==> src/rtl/huffman_decoder.sv <==
// huffman_decoder: table-driven prefix-code decoder, 64 symbols, codes up to 8 bits.
// Ports:
//   clock, reset             rising-edge clock, asynchronous active-high reset
//   tbl_we/addr/code/len     table load (IDLE only); len 0 or >8 marks an entry invalid
//   start, flush             IDLE->RUN pulse; flush discards bits, clears error, returns to IDLE
//   encoded_in, enable_in    32-bit packed bitstream word, bit 31 first; taken when enable_in && ready_in
//   ready_in                 RUN and at most 32 bits buffered
//   symbol_out, symbol_valid decoded symbol and its one-cycle qualifier
//   error_out                high while halted on an undecodable prefix
//   sym_count                symbol counter, present only with HUFFMAN_DECODER_STATS_EN defined
module huffman_decoder (
    input  logic        clock,
    input  logic        reset,
    input  logic        tbl_we,
    input  logic [5:0]  tbl_addr,
    input  logic [7:0]  tbl_code,
    input  logic [3:0]  tbl_len,
    input  logic        start,
    input  logic [31:0] encoded_in,
    input  logic        enable_in,
    output logic        ready_in,
    input  logic        flush,
    output logic [5:0]  symbol_out,
    output logic        symbol_valid,
`ifdef HUFFMAN_DECODER_STATS_EN
    output logic [15:0] sym_count,
`endif
    output logic        error_out
);
    localparam logic [1:0] IDLE = 2'd0;
    localparam logic [1:0] RUN  = 2'd1;
    localparam logic [1:0] HALT = 2'd2;

    logic [1:0]  state_q, state_d;
    logic [7:0]  code_q [64];
    logic [3:0]  len_q [64];
    logic [63:0] buf_q, buf_d;
    logic [6:0]  cnt_q, cnt_d;
    logic [5:0]  sym_q, sym_d;
    logic        valid_q, valid_d;
    logic        hit, consume, accept;
    logic [5:0]  hit_idx;
    logic [3:0]  hit_len, used;
    logic [6:0]  cnt_mid;
    logic [63:0] shifted;

    assign ready_in     = (state_q == RUN) && (cnt_q <= 7'd32);
    assign accept       = enable_in && ready_in;
    assign error_out    = (state_q == HALT);
    assign symbol_out   = sym_q;
    assign symbol_valid = valid_q;

    // Scan from the top so the lowest matching index is the one left standing.
    always_comb begin
        hit     = 1'b0;
        hit_idx = 6'd0;
        hit_len = 4'd0;
        for (int i = 63; i >= 0; i--) begin
            if (len_q[i] >= 4'd1 && len_q[i] <= 4'd8 && {3'd0, len_q[i]} <= cnt_q &&
                (buf_q[63:56] >> (4'd8 - len_q[i])) == (code_q[i] & ~(8'hFF << len_q[i]))) begin
                hit     = 1'b1;
                hit_idx = 6'(i);
                hit_len = len_q[i];
            end
        end
    end

    // Consumption and append happen together: the new word lands right behind
    // whatever survives this cycle's shift, so straddling codes see no gap.
    always_comb begin
        consume = (state_q == RUN) && hit;
        used    = consume ? hit_len : 4'd0;
        cnt_mid = cnt_q - {3'd0, used};
        shifted = buf_q << used;
        state_d = flush ? IDLE :
                  (state_q == IDLE && start) ? RUN :
                  (state_q == RUN && !hit && cnt_q >= 7'd8) ? HALT : state_q;
        buf_d   = flush ? 64'd0 : accept ? (shifted | ({encoded_in, 32'd0} >> cnt_mid)) : shifted;
        cnt_d   = flush ? 7'd0 : accept ? cnt_mid + 7'd32 : cnt_mid;
        valid_d = !flush && consume;
        sym_d   = valid_d ? hit_idx : sym_q;
    end

    always_ff @(posedge clock or posedge reset) begin
        if (reset) begin
            state_q <= IDLE;
            buf_q   <= 64'd0;
            cnt_q   <= 7'd0;
            sym_q   <= 6'd0;
            valid_q <= 1'b0;
        end else begin
            state_q <= state_d;
            buf_q   <= buf_d;
            cnt_q   <= cnt_d;
            sym_q   <= sym_d;
            valid_q <= valid_d;
        end
    end

    always_ff @(posedge clock or posedge reset) begin
        if (reset) begin
            for (int i = 0; i < 64; i++) begin
                code_q[i] <= 8'd0;
                len_q[i]  <= 4'd0;
            end
        end else if (!flush && state_q == IDLE && tbl_we) begin
            code_q[tbl_addr] <= tbl_code;
            len_q[tbl_addr]  <= tbl_len;
        end
    end

`ifdef HUFFMAN_DECODER_STATS_EN
    logic [15:0] stat_q;
    always_ff @(posedge clock or posedge reset) begin
        if (reset) stat_q <= 16'd0;
        else       stat_q <= flush ? 16'd0 : stat_q + {15'd0, valid_d};
    end
    assign sym_count = stat_q;
`endif
endmodule

==> config.mk <==
export PLATFORM = asap7
export DESIGN_NAME = huffman_decoder
export DESIGN_NICKNAME = d
export VERILOG_FILES = /design/src/rtl/huffman_decoder.sv
export SDC_FILE = /design/constraint.sdc
export NUM_CORES = 2
export LEC_CHECK = 0
export CAP_MARGIN = 10
export CELL_PAD_IN_SITES_DETAIL_PLACEMENT = 1
export CELL_PAD_IN_SITES_GLOBAL_PLACEMENT = 2
export CORE_ASPECT_RATIO = 1.25
export CORE_MARGIN = 2
export CORE_UTILIZATION = 40
export CORNER = BC
export CTS_CLUSTER_DIAMETER = 30
export CTS_CLUSTER_SIZE = 28
export DETAILED_ROUTE_END_ITERATION = 6
export DONT_BUFFER_PORTS = 1
export GPL_TIMING_DRIVEN = 0
export PLACE_DENSITY_LB_ADDON = 0.1
export SLEW_MARGIN = 15
export SYNTH_ARGS = -nofsm -noshare
export SYNTH_HDL_FRONTEND = slang
export SYNTH_SLANG_ARGS = --single-unit
==> constraint.sdc <==
# times in ps, capacitances in fF
create_clock -name clock -period 2150 [get_ports clock]
set_clock_uncertainty 20 [all_clocks]
set_input_delay 107.5 -clock clock [delete_from_list [all_inputs] [get_ports clock]]
set_output_delay 107.5 -clock clock [all_outputs]
set_load 2 [all_outputs]
* Yosys cells after proc, flatten, opt, wreduce, memory -nomap -nowiden
Cells that the tools add are included.
** Word-level totals
- Bits in registers :: 848
- Input bits :: 56
- Output and inout bits :: 9
- Logic and storage cells :: 1133
** Operators by class
- Add/subtract/negate cells :: 66
- $lt $le $gt $ge :: 196
- Eq/ne operators :: 66
- Shifts and indexed selects :: 130
- Muxes and demuxes :: 206
- Bitwise operators :: 130
- Reductions and logical operators :: 206
** Operator list (number)
- $and A8 B8 Y8 :: 64
- $bwmux W512 :: 1
- $eq A8 B8 Y1 :: 64
- $not A8 Y8 :: 64
- $shl A8 B4 Y8 const A :: 64
- $shr A8 B4 Y8 :: 64
- $le A4 B7 Y1 :: 64
- $mux W6 :: 64
- $mux W4 :: 66
- $bwmux W256 :: 1
- $ge A4 B1 Y1 const B :: 64
- $le A4 B4 Y1 const B :: 64
- $sub A4 B4 Y4 const A :: 64
- $logic_and A1 B1 Y1 :: 202
- $mux W64 :: 2
- $mux W1 :: 64
- $or A64 B64 Y64 :: 1
- $shl A64 B4 Y64 :: 1
- $shr A64 B7 Y64 :: 1
- $demux W8 S6 :: 1
- $demux W4 S6 :: 1
- $mux W7 :: 2
- $mux W8 :: 1
- $add A7 B6 Y7 const B :: 1
- 12 further kinds :: 15

* Logic depth before layout (Yosys ltp)
- Depth in word-level cells :: 76
- Depth in mapped cells :: 48
- Depth with buffers taken out :: 41

* Worst setup path before layout
Ideal clock, no wire load.
- Kind :: flip-flop to flip-flop
- Start :: reg buf_q[62]
- End :: reg buf_q[2]
- Setup time :: 5.0 ps
- Arrival :: 931.9 ps
- Data required time :: 2125.0 ps
- Setup slack :: 1193.1 ps
- Cell stages (with the launch flop) :: 46
- Buffers on the path :: 5
- Clock period less this slack :: 956.9 ps
- Cell sequence :: DFFASRHQNx1 BUFx6f BUFx6f OR2x2 OA211x2 OA211x2 OA22x2 OR5x1 AOI21x1 AND2x2 AO31x2 OA211x2 OA31x2 OA21x2 OA31x2 AO21x1 AND3x1 OA21x2 (+10 left out) AOI21x1 AO221x1 AO22x1 INVx2 BUFx2 BUFx2 FAx1 INVx1 FAx1 INVx1 AND2x2 BUFx3 AO22x1 AO221x1 AO21x1 AOI22x1 OAI22x1 AND2x2
** Between the ends
- Cells in the longest elaborated chain, start to end :: 74
- Elaborated cells on any way between the ends :: 328
- Classes of those cells :: add/sub: 1; eq/ne: 64; shift: 66; mux: 131; bitwise: 1; reduce/logical: 65
** RTL lines
- start, declared :: line 37 : logic [63:0] buf_q, buf_d;
- start signal, assigned :: line 93 : buf_q <= buf_d;
- $shr A8 B4 Y8 :: line 60 : (buf_q[63:56] >> (4'd8 - len_q[i])) == (code_q[i] & ~(8'hFF << len_q[i]))) begin
- $eq A8 B8 Y1 :: line 60
- $logic_and A1 B1 Y1 :: line 59 : if (len_q[i] >= 4'd1 && len_q[i] <= 4'd8 && {3'd0, len_q[i]} <= cnt_q &&
- $mux W1 (64 in a row) :: line 59
- $logic_and A1 B1 Y1 :: line 71 : consume = (state_q == RUN) && hit;
- $mux W4 :: line 72 : used = consume ? hit_len : 4'd0;
- $sub A7 B4 Y7 :: line 73 : cnt_mid = cnt_q - {3'd0, used};
- $shr A64 B7 Y64 :: line 78 : buf_d = flush ? 64'd0 : accept ? (shifted | ({encoded_in, 32'd0} >> cnt_mid)) : shifted;
- $or A64 B64 Y64 :: line 78
- $mux W64 (*) (2 in a row) :: line 78
- net buf_d[2] :: line 37
Mark *: on every way through the listed nets, which the timed path passes. The rest lies on a longest branch.
A chain may end at the register's enable or synchronous reset.

* Worst setup path after layout
- Start :: reg buf_q[59]
- End :: reg buf_q[21]
The elaborated chain is that of the path after synthesis.

==> Implementation_results.wiki <==
{| class="wikitable"
! Metric !! Value
|-
| Cell area after synthesis || approximately 1300 um^2
|-
| Sequential share of the synthesized area || 24.34%
|-
| Final std cells w/o fill || around 13000
|-
| M2 Routed Length || 20010 um
|-
| Worst setup EP type || flop
|-
| Most used standard cell by instance count after synthesis || AO21x1_ASAP7_75t_R
|-
| Buffers on Ports || 0
|-
| R2R Path Start || buf_q[59]$_DFF_PP0_
|-
| Gp weighted congestion || 0.6676
|-
| Clock power share || around a tenth
|-
| Clock period minus worst slack || 1373 ps
|-
| Slowest library cell on the worst path || FAx1_ASAP7_75t_R
|-
| Endpoints failing hold || 0
|-
| Post-route DRC violation count || 0
|-
| Length of routed M3 wiring || 29890 um
|-
| Fraction of final layout cells sized beyond drive strength 1 || 38.47%
|-
| First-pass detailed-route iteration total || 6
|-
| Internal cell power || roughly 2.4 mW
|-
| Number of buffers added by the clock tree synthesis step || 36
|-
| VDD IR-drop max || 0.002790 V
|-
| Via density per instance || about 9.6
|-
| Ant. Diodes || 0
|-
| Largest stage delay, worst path || 93 ps
|-
| Maximum number of pins on one net before global-route repair || 49
|-
| Critical-path maximum fanout || 10
|-
| Kind of start point of the critical path || flop
|-
| Cell row count || ~240
|-
| Core region area || roughly 3300 um^2
|-
| Die area || ~3800 um^2
|-
| Number of warnings reported in the yosys synthesis log || 1
|-
| Static leakage || slightly above 900 nW
|-
| Initial detailed-routing violation count || roughly 3200
|-
| Sink Count || about 850
|-
| Total Negative Setup Slacks || 0 ps
|-
| Global Route Usage Sum || between 10% and 20%
|-
| Cell mode on critical path || BUFx2_ASAP7_75t_R
|-
| Cell types occupying the most area after synthesis || DFFASRHQNx1_ASAP7_75t_R (24%), AO21x1_ASAP7_75t_R (10%), OA21x2_ASAP7_75t_R (10%)
|-
| Initial Util || about two fifths
|-
| Switch share || about half
|-
| RSZ-0062 raised after global routing || false
|-
| Max-cap violations || 0
|-
| Routed wire length on M4 || slightly above 6000 um
|-
| Top Ports || 65
|-
| Die Y-Extent || 68.24 um
|-
| Root Buffer || BUFx16f_ASAP7_75t_R
|-
| Area added between synthesis and finish || 6.155%
|-
| Storage element area || between 300 and 400 um^2
|-
| Multi-input gate area || 889.4 um^2
|-
| Number of global-route vias before repair || 104929
|-
| Clock Pin Slew Worst Setup and Hold Paths || roughly 21 ps
|-
| Type of the worst setup path || reg -> reg
|-
| Count of mapped cells out of synthesis || roughly 11000
|-
| Fin crit share || 63.84%
|-
| Cell Count Post-Placement || about 13000
|-
| Run status || finished clean
|-
| Min Hold Slack || 15.87 ps
|-
| Worst-case headroom to the max-slew limit || about two fifths
|-
| Width of the chip || between 50 and 60 um
|-
| Endpoint of the most critical register-to-register path || buf_q[21]$_DFF_PP0_
|-
| Transition time of the tightest slew-check pin || around 200 ps
|-
| Via count || about 120k
|-
| Filler cells || approximately 22000
|-
| Slew Limit Fails || 0
|-
| Number of nets in the layout || about 12000
|-
| Count of cell types in the netlist || between 50 and 60
|-
| Overflow left after global routing || 0
|-
| Post-detail-place hpwl || around 42000 um
|-
| Power share of the combinational group || between 70 and 80%
|-
| TritonCTS clock tree || done
|-
| Commonest cells in the synthesized netlist || AO21x1_ASAP7_75t_R (1551), OA21x2_ASAP7_75t_R (1298), NAND2x1_ASAP7_75t_R (1042)
|-
| Cells resized by post-CTS repair || 0
|-
| Average routed wire per standard cell || 4.556 um
|-
| Number of register bits inferred by synthesis || about 850
|-
| Data required time of the worst path || about 2200 ps
|-
| Cell accounting for the most synthesized area || DFFASRHQNx1_ASAP7_75t_R
|-
| Setup-failing EPs final || 0
|-
| Path type of the worst min-delay path || in -> async
|-
| Worst-skew pair later-pin latency || a little under 90 ps
|-
| Level count of the clock H-tree || 2
|-
| Post-synth ARST share || between 90% and 100%
|-
| Reg2Reg Setup Slack || roughly 780 ps
|-
| Number of buffers between clock root and the deepest sink || 3
|-
| Most used flip-flop cell after synthesis || DFFASRHQNx1_ASAP7_75t_R
|-
| Maximum achievable frequency || roughly 730 MHz
|-
| WP data arrival || ~1400 ps
|-
| Register share of total power || 13.2%
|-
| Number of cells traversed by the worst register-to-register path || 37
|-
| Synthesized area per cell || 0.1175 um^2
|-
| Wire length of the first global-routing pass || ~80000 um
|-
| Area share of the largest cell type after synthesis || about a quarter
|-
| Total routed wirelength || just under 60000 um
|-
| Final antenna-violating net count || 0
|-
| Sw Pwr || around 2.3 mW
|-
| Pwr Density || 3414 nW/um^2
|}
-- area by class of cell --
class | count | area share [%]
Multi-Input combinational cell | 8673 | 63.44
Inverter | 662 | 2.074
Sequential cell | 848 | 22.93
Buffer | 1053 | 5.752
Clock buffer | 38 | 1.144
Tap cell | 713 | 1.483
Tie cell | 848 | 2.646
Clock inverter | 2 | 0.05824
Timing Repair Buffer | 22 | 0.4680
-- registers in the layout, indices dropped and copies added, names as in the netlist --
| signal | count |
|---|---|
| code_q | 512 |
| len_q | 256 |
| buf_q | 64 |
| cnt_q | 7 |
| symbol_out | 6 |
| state_q | 2 |
| symbol_valid | 1 |
-- cells in the final DEF (no fill, tap or decap), drive strengths merged, types with 8 or more instances in the layout --
cell / count
AND2: 495
AND3: 408
AND4: 113
AND5: 48
AO21: 1551
AO22: 140
AO221: 108
AO222: 10
AO32: 83
AOI21: 188
AOI211: 63
AOI22: 57
AOI221: 27
BUF: 1113
DFFASRHQN: 848
INV: 662
MAJ: 214
NAND2: 1042
NAND3: 14
NOR2: 466
NOR3: 16
OA21: 1298
OA211: 579
OA22: 52
OA222: 11
OA31: 10
OA33: 8
OAI21: 185
OAI22: 45
OR2: 468
OR3: 462
OR4: 88
OR5: 22
TIEHI: 848
XNOR2: 285
XOR2: 94
-- stage by stage --
stage	util (%)	power [mW]	worst slack, ps	instance area [um^2]
final	42.71	4.786	777.4	1402
after detailed placement	42.19	4.266	829.0	1385
after global routing	42.71	4.868	767.0	1402
after global placement	41.99	4.314	-427.5	1378
after CTS	42.71	4.713	825.2	1402
after floorplan	-	3.627	382.6	1358
-- power groups by stage --
stage                     clock network [mW]  registers [mW]  logic [mW]
after CTS                              0.451           0.633        3.63
after global routing                   0.466           0.635        3.77
after global placement                     0           0.712        3.60
final                                  0.449           0.632        3.70
after floorplan                            0           0.681        2.95
after detailed placement                   0           0.646        3.62
-- kinds of logic after synthesis --
kind of cell / synth area share, %
and+or+nand+nor: 24.73
AOI/OAI and AO/OA: 35.86
DFF: 24.34
other: 0.003312
buffers and inverters: 8.306
xor gates and xnor gates: 4.604
adders and majority gates: 2.157
-- worst max-delay path: cells and delay by family, from the launching register on --
| kind | cells | cell delay (ps) |
|---|---|---|
| AOI/OAI and AO/OA | 8 | 220 |
| xor gates and xnor gates | 1 | 21 |
| adders and majority gates | 2 | 118 |
| buffers and inverters | 15 | 543 |
| DFF | 1 | 72 |
| and+or+nand+nor | 11 | 244 |
-- layer usage --
layer	global-route usage, %	share of wire [%]
M2	37.10	34
M4	4.761	10
M6	0.03543	0.029
M3	38.54	51
M5	4.526	4.2
M7	0.2119	0.14
-- worst max path at each step --
stage,from,end,slack (ps),cells after the start
after floorplan,reset,buf_q[0]$_DFF_PP0_,383,1
after global placement,reset,code_q[257]$_DFFE_PP0P_,-427,1
after detailed placement,buf_q[59]$_DFF_PP0_,buf_q[12]$_DFF_PP0_,829,37
after CTS,buf_q[59]$_DFF_PP0_,buf_q[12]$_DFF_PP0_,825,37
after global routing,buf_q[59]$_DFF_PP0_,buf_q[21]$_DFF_PP0_,767,37
final,buf_q[59]$_DFF_PP0_,buf_q[21]$_DFF_PP0_,777,37
-- what timing repair did --
| item | CTS | global route |
|---|---|---|
| endpoints found under the hold margin | 38 | 0 |
| setup buffers | 0 | 0 |
| hold buffers | 2 | 0 |
Note: power is estimated with default switching activity, not from simulation.
